## src/rtl/rr_arb_pkg.sv

```systemverilog
// ============================================================================
// rr_arb_pkg : shared types and helpers for the round-robin arbiter
// Rev 1.0
// ============================================================================
`default_nettype none

package rr_arb_pkg;

  localparam int MAX_N = 32;

  typedef enum logic [0:0] {
    IDLE = 1'b0,
    OWN  = 1'b1
  } state_e;

  // Index width: at least one bit so N=1 still has a legal gnt_id port.
  function automatic int idw(input int n);
    return (n <= 1) ? 1 : $clog2(n);
  endfunction

endpackage

`default_nettype wire

```

## src/rtl/rr_arb_pick.sv

```systemverilog
// ============================================================================
// rr_arb_pick : combinational rotating-priority picker (search from ptr_i,
//               wrapping modulo N, skipping bits set in excl_i)
// Rev 1.0
// ============================================================================
`default_nettype none

module rr_arb_pick
  import rr_arb_pkg::*;
#(
  parameter int N   = 4,
  parameter int IDW = idw(N)
) (
  input  logic [N-1:0]   req_i,
  input  logic [IDW-1:0] ptr_i,
  input  logic [N-1:0]   excl_i,
  output logic [N-1:0]   onehot_o,
  output logic [IDW-1:0] idx_o,
  output logic           found_o
);

  logic [N-1:0] w_cand;

  assign w_cand = req_i & ~excl_i;

  always_comb begin
    int j;
    j        = 0;
    onehot_o = '0;
    idx_o    = '0;
    found_o  = 1'b0;
    for (int k = 0; k < N; k++) begin
      j = int'(ptr_i) + k;
      if (j >= N) j = j - N;
      if (!found_o && w_cand[j]) begin
        found_o     = 1'b1;
        onehot_o[j] = 1'b1;
        idx_o       = IDW'(j);
      end
    end
  end

endmodule

`default_nettype wire

```

## src/rtl/rr_arbiter.sv

```systemverilog
// ============================================================================
// rr_arbiter : N-way round-robin arbiter with grant ownership; optional
//              hold timeout enabled by macro RR_ARB_TIMEOUT_EN
// Rev 1.0
// ============================================================================
`default_nettype none

module rr_arbiter
  import rr_arb_pkg::*;
#(
  parameter int N        = 4,
  parameter int MAX_HOLD = 16,
  localparam int IDW     = idw(N)
) (
  input  logic           clk,
  input  logic           rst_n,
  input  logic [N-1:0]   req,
  output logic [N-1:0]   gnt,
  output logic [IDW-1:0] gnt_id,
  output logic           busy
);

  localparam logic [IDW-1:0] c_LAST = IDW'(N - 1);

  state_e         state_q, state_d;
  logic [N-1:0]   gnt_q, gnt_d;
  logic [IDW-1:0] gnt_id_q, gnt_id_d;
  logic [IDW-1:0] ptr_q, ptr_d;

  logic [N-1:0]   w_pick;
  logic [IDW-1:0] w_idx;
  logic           w_found;
  logic           w_owner_req;
  logic           w_timeout;
  logic           w_arbitrate;

  // The current owner is always excluded, so a release or forced rotation
  // hands over to someone else on the same edge.
  rr_arb_pick #(
    .N   (N),
    .IDW (IDW)
  ) u_pick (
    .req_i    (req),
    .ptr_i    (ptr_q),
    .excl_i   (gnt_q),
    .onehot_o (w_pick),
    .idx_o    (w_idx),
    .found_o  (w_found)
  );

  assign w_owner_req = req[gnt_id_q];
  assign w_arbitrate = (state_q == IDLE) || !w_owner_req || w_timeout;

`ifdef RR_ARB_TIMEOUT_EN
  localparam int HW = $clog2(MAX_HOLD + 1);
  localparam logic [HW-1:0] c_MAX_HOLD = HW'(MAX_HOLD);

  logic [HW-1:0] hold_q, hold_d;

  assign w_timeout = (state_q == OWN) && (hold_q == c_MAX_HOLD) && (|(req & ~gnt_q));

  always_comb begin
    hold_d = '0;
    if (w_arbitrate) begin
      if (w_found) hold_d = HW'(1);
    end else begin
      hold_d = (hold_q == c_MAX_HOLD) ? hold_q : hold_q + HW'(1);
    end
  end

  always_ff @(posedge clk or negedge rst_n) begin
    if (!rst_n) hold_q <= '0;
    else        hold_q <= hold_d;
  end
`else
  assign w_timeout = 1'b0;
`endif

  always_comb begin
    state_d  = state_q;
    gnt_d    = gnt_q;
    gnt_id_d = gnt_id_q;
    ptr_d    = ptr_q;
    if (w_arbitrate) begin
      if (w_found) begin
        state_d  = OWN;
        gnt_d    = w_pick;
        gnt_id_d = w_idx;
        ptr_d    = (w_idx == c_LAST) ? '0 : w_idx + IDW'(1);
      end else begin
        state_d  = IDLE;
        gnt_d    = '0;
        gnt_id_d = '0;
      end
    end
  end

  always_ff @(posedge clk or negedge rst_n) begin
    if (!rst_n) begin
      state_q  <= IDLE;
      gnt_q    <= '0;
      gnt_id_q <= '0;
      ptr_q    <= '0;
    end else begin
      state_q  <= state_d;
      gnt_q    <= gnt_d;
      gnt_id_q <= gnt_id_d;
      ptr_q    <= ptr_d;
    end
  end

  assign gnt    = gnt_q;
  assign gnt_id = gnt_id_q;
  assign busy   = |gnt_q;

endmodule

`default_nettype wire

```

## config.mk

```make
export PLATFORM = asap7
export DESIGN_NAME = rr_arbiter
export DESIGN_NICKNAME = d
export VERILOG_FILES = /design/src/rtl/rr_arb_pkg.sv /design/src/rtl/rr_arb_pick.sv /design/src/rtl/rr_arbiter.sv
export SDC_FILE = /design/constraint.sdc
export NUM_CORES = 1
export LEC_CHECK = 0
export ABC_AREA = 1
export BUFFER_PORTS_ARGS = -buffer_cell BUFx2_ASAP7_75t_R
export CAP_MARGIN = 10
export CORE_ASPECT_RATIO = 1.75
export CORE_UTILIZATION = 40
export CORNER = WC
export DETAILED_ROUTE_END_ITERATION = 8
export GPL_TIMING_DRIVEN = 0
export PLACE_DENSITY = 0.6
export SKIP_LAST_GASP = 1
export SYNTH_ARGS = -nofsm -noshare
export SYNTH_HDL_FRONTEND = slang
export SYNTH_SLANG_ARGS = --single-unit
```

## constraint.sdc

```tcl
# times in ps, capacitances in fF
create_clock -name clk -period 470 [get_ports clk]
set_input_delay 117.5 -clock clk [delete_from_list [all_inputs] [get_ports clk]]
set_output_delay 117.5 -clock clk [all_outputs]
set_load 5 [all_outputs]
```

==> reports/metrics.yaml, run 1 <==
fillers: 193
drt_iter0_markers: 12
arrival_ps: 491
period_needed_ps: 468
die-height_um: 9.49
wl_m3_um: 154
setup_ws_ps: 2.15
worst_pin_slew_ps: 84.2
dp_slack_ps: -18.9
cp_common_cell: "AOI21x1"
worst_clock_skew_ps: 3.35
cts_tree: "done"
cp.required_ps: 493
crit_path_end_kind: "flop"
start_util: 0.417
drt_wl_total_um: 247
ys_warn_count: 1
n_antenna_cell: 0
first_global_vias: 953
hold_violations: 0
crit_fanout: 8
grt_max_degree: 11
reg2reg_setup_slack_ps: 2
fin_nets: 149
final_cell_mix: "BUFx2, AOI21x1, INVx1"
crit_path_cell_trace: "BUFx12 > XOR2x2 > AOI21x1 > INVx2 > AOI21x1 > NOR2x1 > AOI21x1 > NAND2x2 > OAI22x1"
setup_viol_count_final: 0
drv_slew: 0
die-area_um2: 59.6
max-cap-violations: 0
multiInputGateArea_um2: 8.02
start_kind: "flop"
utilization: 0.556
final_common_cell: "BUFx2"
min_path_type: "in -> async"
fin_crit_sh: 0.995
r2r-end: "gnt[3]$_DFFE_PN0P_"
fmax_ghz: 2.14
num_rows: 27
wl_m2_um: 73
r2r_cells: 9
clk_pin_slew_ps: 26
drc: 0
status: "finished clean"
slowest_delay_ps: 101
startpoint: "ptr_q[0]$_DFFE_PN0P_"
hold_buffers: 0
route.m4.wl_um: 9
die_x_um: 6.28
dp_hpwl_um: 213
avgSynthCellArea_um2: 0.122
grt_overflow: 0
clockBufferDepth: 2
cts-root-buf: "BUFx2"
r2r-start: "ptr_q[0]$_DFFE_PN0P_"
slew_headroom: 0.737
first_pass_iters: 2
core_area_um2: 30.7
critPathKind: "reg -> reg"
regArea_um2: 3.41
grt_setup_unrepaired: "true"
wl_per_cell_um: 1.26
drtAntennaViolNets: 0
syn_inst: 105
worst_path_max_delay_cell: "DFFASRHQNx1"
cts_num_sinks: 9
async_flop_share: 1.00
ys_seq_elements: 9
drive_gt1_frac: 0.338
clock_latency_ps: 57
cts_max_level: 1
syn_to_final_growth_pct: 33.2
seq_area_frac_synth: 0.266
synth.distinct_cells: 27
grt_pass1_wl_um: 408
grtUsageTotal: 0.0544
via_count: 974
ios: 13
synthesis.area_um2: 12.8
gp_congestion: 0.535
cts_made_buffers: 3
routed_via_density: 4.97
synth_flop_cell: "DFFASRHQNx1"
port_buffers: 12
==> worst max path at each step <==
stage | endpoint | slack (ps) | cells after the start
after floorplan | ptr_q[0]$_DFFE_PN0P_ | 12 | 9
after global placement | gnt[1]$_DFFE_PN0P_ | -15 | 9
after detailed placement | gnt[1]$_DFFE_PN0P_ | -19 | 9
after CTS | ptr_q[0]$_DFFE_PN0P_ | -4 | 9
after global routing | gnt[1]$_DFFE_PN0P_ | -15 | 9
final | gnt[3]$_DFFE_PN0P_ | 2 | 9
==> area by class of cell <==
| cell class | instances | share of cell area |
|---|---|---|
| tap | 54 | 0.0922 |
| inverter | 19 | 0.0555 |
| buffer | 3 | 0.0231 |
| sequential | 9 | 0.200 |
| timing repair buffer | 25 | 0.120 |
| clock buffer | 4 | 0.0171 |
| multi-input combinational | 73 | 0.470 |
| tie | 9 | 0.0231 |
==> Yosys cell counts, types with 2 or more instances <==
cell | instances | area share
OR3x1 | 3 | 0.020
INVx1 | 15 | 0.051
AOI21x1 | 15 | 0.14
NOR2x1 | 12 | 0.082
OAI21x1 | 11 | 0.10
OA21x2 | 5 | 0.040
NAND2x2 | 2 | 0.023
AOI22x1 | 2 | 0.023
NAND2x1 | 9 | 0.061
DFFASRHQNx1 | 9 | 0.27
AO21x1 | 3 | 0.020
INVx2 | 3 | 0.014
OAI22x1 | 2 | 0.023
==> worst max-delay path: cells and delay by family, from the launching register on <==
family                    cells  cell delay [ps]
AOI/OAI and AO/OA             4              141
xor gates and xnor gates      1               51
buffers and inverters         2               77
DFF                           1              101
and+or+nand+nor               2               60
==> state kept, by name (all words and copies together) (netlist names) <==
register	flops
gnt	4
ptr_q	2
state_q	1
gnt_id	2
==> logic make-up after synthesis <==
| family | Yosys count | synth area share |
|---|---|---|
| flops | 9 | 0.266 |
| buf+inv | 22 | 0.105 |
| other cells | 1 | 0.00341 |
| simple gates | 32 | 0.245 |
| compound gates | 38 | 0.342 |
| xor+xnor | 3 | 0.0387 |
==> through the flow <==
stage	hold slack [ps]	setup TNS [ps]	area (um^2)	instances
floorplan	89.3	0	13.2	113
detailed placement	102	-66.3	15.6	179
finish	57.1	0	17.1	196
global placement	102	-55.4	15.6	179
CTS	57.7	-3.82	16.7	191
global route	55.6	-52.0	17.1	196
==> layer usage <==
metal / track usage / part of all wire
M2: 0.0807 / 0.30
M3: 0.142 / 0.62
M4: 0.00956 / 0.036
M5: 0.0254 / 0.040
M6: 0 / 0
M7: 0 / 0
==> repair_timing <==
action | in CTS | in global routing
gates resized for setup | 3 | 1
setup buffers | 8 | 5
pin swaps | 6 | 5
setup endpoints to repair | 7 | 7
Power of run 1 is not shown: default switching activity piles up to over one toggle a cycle in this logic, so the estimate is an artifact.
==> run 2, diff against run 1 <==
Settings changed: ABC_CLOCK_PERIOD_IN_PS set to 470, CELL_PAD_IN_SITES_DETAIL_PLACEMENT set to 1, CELL_PAD_IN_SITES_GLOBAL_PLACEMENT set to 2, CORE_UTILIZATION 40 to 33, PLACE_DENSITY 0.6 to 0.73.
==> run 2 against run 1 <==
Against the previous run: the flow now finishes with violations (negative setup slack); first-iteration DRC count rose by 120%; maximum frequency decreased by 1.6%; worst hold slack improved by 1.4 ps; clock skew is 0.066 ps higher; clock-buffer cell count stayed put; register-to-register slack worse by 7 ps; via count up 4.4%; final cell count increased by 4.6%; core utilization shrank 9.1 points; worst setup slack lost 7.4 ps; critical path type unchanged; largest cell class unchanged.
==> reports/metrics.yaml, run 2 (same netlist as run 1, synthesis figures left out) <==
clock_latency_ps: 56  # was 57 ps
drtAntennaViolNets: 0  # unchanged
dp_slack_ps: -25.8  # was -18.9 ps
final_common_cell: "BUFx2"  # unchanged
worst_pin_slew_ps: 87.0  # was 84.2 ps
cts_tree: "done"  # unchanged
r2r_cells: 9  # unchanged
slew_headroom: 0.728  # was 0.737
fin_crit_sh: 1.01  # was 0.995
drt_iter0_markers: 26  # was 12
syn_to_final_growth_pct: 36.4  # was 33.2%
die-height_um: 10.2  # was 9.49 um
die_x_um: 6.71  # was 6.28 um
cts_max_level: 1  # unchanged
cp.required_ps: 493  # about the same
r2r-end: "gnt[1]$_DFFE_PN0P_"  # was gnt[3]$_DFFE_PN0P_
multiInputGateArea_um2: 8.02  # unchanged
r2r-start: "ptr_q[0]$_DFFE_PN0P_"  # unchanged
crit_fanout: 8  # unchanged
setup_ws_ps: -5.29  # was 2.15 ps
fillers: 302  # was 193
start_util: 0.341  # was 0.417
regArea_um2: 3.41  # unchanged
grtUsageTotal: 0.0562  # was 0.0544
num_rows: 30  # was 27
cts_made_buffers: 3  # unchanged
violations: "negative setup slack"
clockBufferDepth: 2  # unchanged
setup_viol_count_final: 3  # was 0
n_antenna_cell: 0  # unchanged
critPathKind: "reg -> reg"  # unchanged
worst_clock_skew_ps: 3.42  # was 3.35 ps
hold_violations: 0  # unchanged
routed_via_density: 4.96  # was 4.97
drv_slew: 0  # unchanged
fmax_ghz: 2.10  # was 2.14 GHz
dp_hpwl_um: 239  # was 213 um
ios: 13  # unchanged
crit_path_end_kind: "flop"  # unchanged
min_path_type: "in -> async"  # unchanged
die-area_um2: 68.7  # was 59.6 um^2
clk_pin_slew_ps: 27  # was 26 ps
gp_congestion: 0.542  # was 0.535
wl_m2_um: 88  # was 73 um
port_buffers: 12  # unchanged
period_needed_ps: 475  # was 468 ps
route.m4.wl_um: 7  # was 9 um
wl_m3_um: 175  # was 154 um
grt_overflow: 0  # unchanged
drc: 0  # unchanged
status: "finished with violations"  # was finished clean
drt_wl_total_um: 286  # was 247 um
first_pass_iters: 3  # was 2
arrival_ps: 498  # was 491 ps
hold_buffers: 0  # unchanged
core_area_um2: 37.6  # was 30.7 um^2
largest_register_ffs: 4  # unchanged
start_kind: "flop"  # unchanged
first_global_vias: 1074  # was 953
fin_nets: 152  # was 149
grt_setup_unrepaired: "true"  # unchanged
cts-root-buf: "BUFx2"  # unchanged
final_cell_mix: "BUFx2, INVx1, AOI21x1"  # was BUFx2, AOI21x1, INVx1
drive_gt1_frac: 0.345  # was 0.338
utilization: 0.465  # was 0.556
grt_max_degree: 11  # unchanged
cts_num_sinks: 9  # unchanged
via_count: 1017  # was 974
reg2reg_setup_slack_ps: -5  # was 2 ps
wl_per_cell_um: 1.40  # was 1.26 um
grt_pass1_wl_um: 467  # was 408 um
max-cap-violations: 0  # unchanged
==> run 2: cell types whose count changed in the layout (fill, tap and decap cells not counted) <==
cell and delta:
BUFx2 +3, INVx1 +1, INVx2 -1, INVx3 -1
INVx5 +1
==> run 2: routing by layer <==
metal | global-route usage | share of wire | up-vias
M1 | - | - | 410
M2 | 0.0934 | 0.31 | 570
M3 | 0.140 | 0.61 | 24
M4 | 0.0102 | 0.024 | 13
M5 | 0.0218 | 0.049 | 0
M6 | 0 | 0 | 0
M7 | 0 | 0 | -
==> run 2: timing repair <==
| action | 4_1_cts | 5_1_grt |
|---|---|---|
| endpoints found under the setup margin | 7 | 6 |
| pin swaps | 6 | 2 |
| setup buffers | 14 | 2 |
| resized for setup | 4 | 1 |
==> run 2: final cells by class <==
cell class | instances | area share
multi-input combinational | 73 | 0.459
sequential | 9 | 0.195
timing repair buffer | 28 | 0.129
tap | 60 | 0.100
inverter | 19 | 0.0550
buffer | 3 | 0.0225
tie | 9 | 0.0225
clock buffer | 4 | 0.0167
==> run 2: worst max-delay path, cell delays in order (launching register included) <==
cell	delay, ps
DFFASRHQNx1	101
BUFx12	54
XOR2x2	52
AOI21x1	42
INVx2	24
AOI21x1	26
NOR2x1	24
AOI21x1	49
NAND2x2	37
OAI22x1	28
==> run 2: worst max path at each step <==
stage                              start                   end  slack [ps]  depth (start not counted)
finish              ptr_q[0]$_DFFE_PN0P_    gnt[1]$_DFFE_PN0P_          -5                          9
global route        ptr_q[0]$_DFFE_PN0P_    gnt[1]$_DFFE_PN0P_         -19                          9
CTS                 ptr_q[0]$_DFFE_PN0P_  ptr_q[0]$_DFFE_PN0P_          -4                          9
detailed placement  ptr_q[0]$_DFFE_PN0P_    gnt[1]$_DFFE_PN0P_         -26                          9
global placement    ptr_q[0]$_DFFE_PN0P_    gnt[3]$_DFFE_PN0P_         -21                          9
floorplan           ptr_q[0]$_DFFE_PN0P_  ptr_q[0]$_DFFE_PN0P_          12                          9
==> run 2: metrics by stage <==
step | hold slack, ps | setup TNS (ps) | area (um^2) | std cells
floorplan | 89.3 | 0 | 13.2 | 113
global placement | 103 | -83.0 | 15.8 | 185
detailed placement | 103 | -92.6 | 15.8 | 185
CTS | 57.2 | -6.03 | 17.3 | 203
global route | 55.0 | -78.2 | 17.5 | 205
finish | 58.5 | -10.9 | 17.5 | 205
Power of run 2 is left out for the same reason.
==> run 3, diff against run 2 <==
Settings changed: TNS_END_PERCENT set to 5.
==> run 3 against run 2 <==
Against the previous run: the run still ends with negative setup slack unresolved; maximum frequency about the same; worst hold slack got worse by 0.059 ps; routed wire length decreased by 0.70%; critical path depth unchanged; first-iteration DRC count unchanged; via count decreased by 0.69%; critical endpoint unchanged; global-route usage unchanged.
==> reports/metrics.yaml, run 3 (same netlist as run 1, synthesis figures left out) <==
drt_iter0_markers: 26  # unchanged
port_buffers: 12  # unchanged
wl_per_cell_um: 1.39  # was 1.40 um
drc: 0  # unchanged
reg2reg_setup_slack_ps: -5  # about the same
drt_wl_total_um: 284  # was 286 um
utilization: 0.465  # unchanged
routed_via_density: 4.93  # was 4.96
final_common_cell: "BUFx2"  # unchanged
num_rows: 30  # unchanged
regArea_um2: 3.41  # unchanged
crit_path_end_kind: "flop"  # unchanged
cp.required_ps: 493  # about the same
largest_register_ffs: 4  # unchanged
fmax_ghz: 2.10  # about the same
arrival_ps: 498  # about the same
grt_max_degree: 11  # unchanged
clock_latency_ps: 56  # about the same
n_antenna_cell: 0  # unchanged
route.m4.wl_um: 7  # unchanged
cts_tree: "done"  # unchanged
gp_congestion: 0.542  # unchanged
drtAntennaViolNets: 0  # unchanged
placed_cells: 185  # unchanged
wl_m3_um: 174  # was 175 um
cts-root-buf: "BUFx2"  # unchanged
worst_pin_slew_ps: 87.3  # was 87.0 ps
min_path_type: "in -> async"  # unchanged
fillers: 302  # unchanged
clockBufferDepth: 2  # unchanged
worst_clock_skew_ps: 3.42  # unchanged
violations: "negative setup slack"  # unchanged
drive_gt1_frac: 0.345  # unchanged
grt_overflow: 0  # unchanged
max-cap-violations: 0  # unchanged
final_cell_mix: "BUFx2, INVx1, AOI21x1"  # unchanged
via_count: 1010  # was 1017
drv_slew: 0  # unchanged
dpl_cell_area_um2: 15.8  # unchanged
fin_nets: 152  # unchanged
die_x_um: 6.71  # unchanged
status: "finished with violations"  # unchanged
critPathKind: "reg -> reg"  # unchanged
clk_pin_slew_ps: 27  # about the same
dp_hpwl_um: 239  # unchanged
start_util: 0.341  # unchanged
grt_setup_unrepaired: "true"  # unchanged
wl_m2_um: 88  # unchanged
setup_viol_count_final: 3  # unchanged
top_layer_used: "M5"  # unchanged
multiInputGateArea_um2: 8.02  # unchanged
ios: 13  # unchanged
start_kind: "flop"  # unchanged
die-height_um: 10.2  # unchanged
slew_headroom: 0.727  # was 0.728
stdcell_area_um2: 17.5  # unchanged
hold_buffers: 0  # unchanged
first_global_vias: 1074  # unchanged
cts_made_buffers: 3  # unchanged
finalNonFillerCells: 205  # unchanged
core_area_um2: 37.6  # unchanged
period_needed_ps: 475  # about the same
first_pass_iters: 3  # unchanged
hold_violations: 0  # unchanged
die-area_um2: 68.7  # unchanged
syn_to_final_growth_pct: 36.4  # unchanged
grtUsageTotal: 0.0562  # unchanged
cts_max_level: 1  # unchanged
grt_pass1_wl_um: 467  # unchanged
cts_num_sinks: 9  # unchanged
fin_crit_sh: 1.01  # about the same
setup_ws_ps: -5.50  # was -5.29 ps
crit_fanout: 8  # unchanged
[run 3: cell counts in the layout (fill, tap and decap cells not counted)]
Identical to the previous run, type by type.
[run 3: routing by layer]
metal / vias to the layer above / global-route usage
M1: 410 / -
M2: 565 / 0.0934
M3: 22 / 0.140
M4: 13 / 0.0102
M5: 0 / 0.0218
M6: 0 / 0
M7: - / 0
[run 3: final timing paths]
path,end,cells past startpoint,start
setup / recovery,gnt[1]$_DFFE_PN0P_,9,ptr_q[0]$_DFFE_PN0P_
hold / removal,gnt[1]$_DFFE_PN0P_,1,rst_n
setup reg to reg,gnt[1]$_DFFE_PN0P_,9,ptr_q[0]$_DFFE_PN0P_
hold reg to reg,gnt[3]$_DFFE_PN0P_,1,gnt[3]$_DFFE_PN0P_
max in group asynchronous,gnt[0]$_DFFE_PN0P_,1,rst_n
min in group clk,gnt[3]$_DFFE_PN0P_,1,gnt[3]$_DFFE_PN0P_
[run 3: stage by stage]
step | worst slack, ps | TNS [ps] | hold slack [ps]
after CTS | -4.01 | -6.03 | 57.2
final | -5.50 | -11.5 | 58.5
after detailed placement | -25.8 | -92.6 | 103
after global placement | -21.0 | -83.0 | 103
after global routing | -19.3 | -78.2 | 55.0
after floorplan | 11.6 | 0 | 89.3
[run 3: area by class of cell]
type / count / area share
multi-input cells: 73 / 0.459
flip-flops and latches: 9 / 0.195
repair buffers: 28 / 0.129
well taps: 60 / 0.100
inverters: 19 / 0.0550
plain buffers: 3 / 0.0225
tie cells: 9 / 0.0225
clock buffers: 4 / 0.0167
[run 3: worst max-delay path: stages, from the launching register on]
cell	delay (ps)
DFFASRHQNx1	101
BUFx12	54
XOR2x2	52
AOI21x1	42
INVx2	24
AOI21x1	26
NOR2x1	24
AOI21x1	49
NAND2x2	37
OAI22x1	28
[run 3: timing repair]
action / in CTS / in global routing
setup buffers: 14 / 2
pin swaps: 6 / 2
gates resized for setup: 4 / 1
setup endpoints to repair: 7 / 6
Power of run 3 is left out for the same reason.
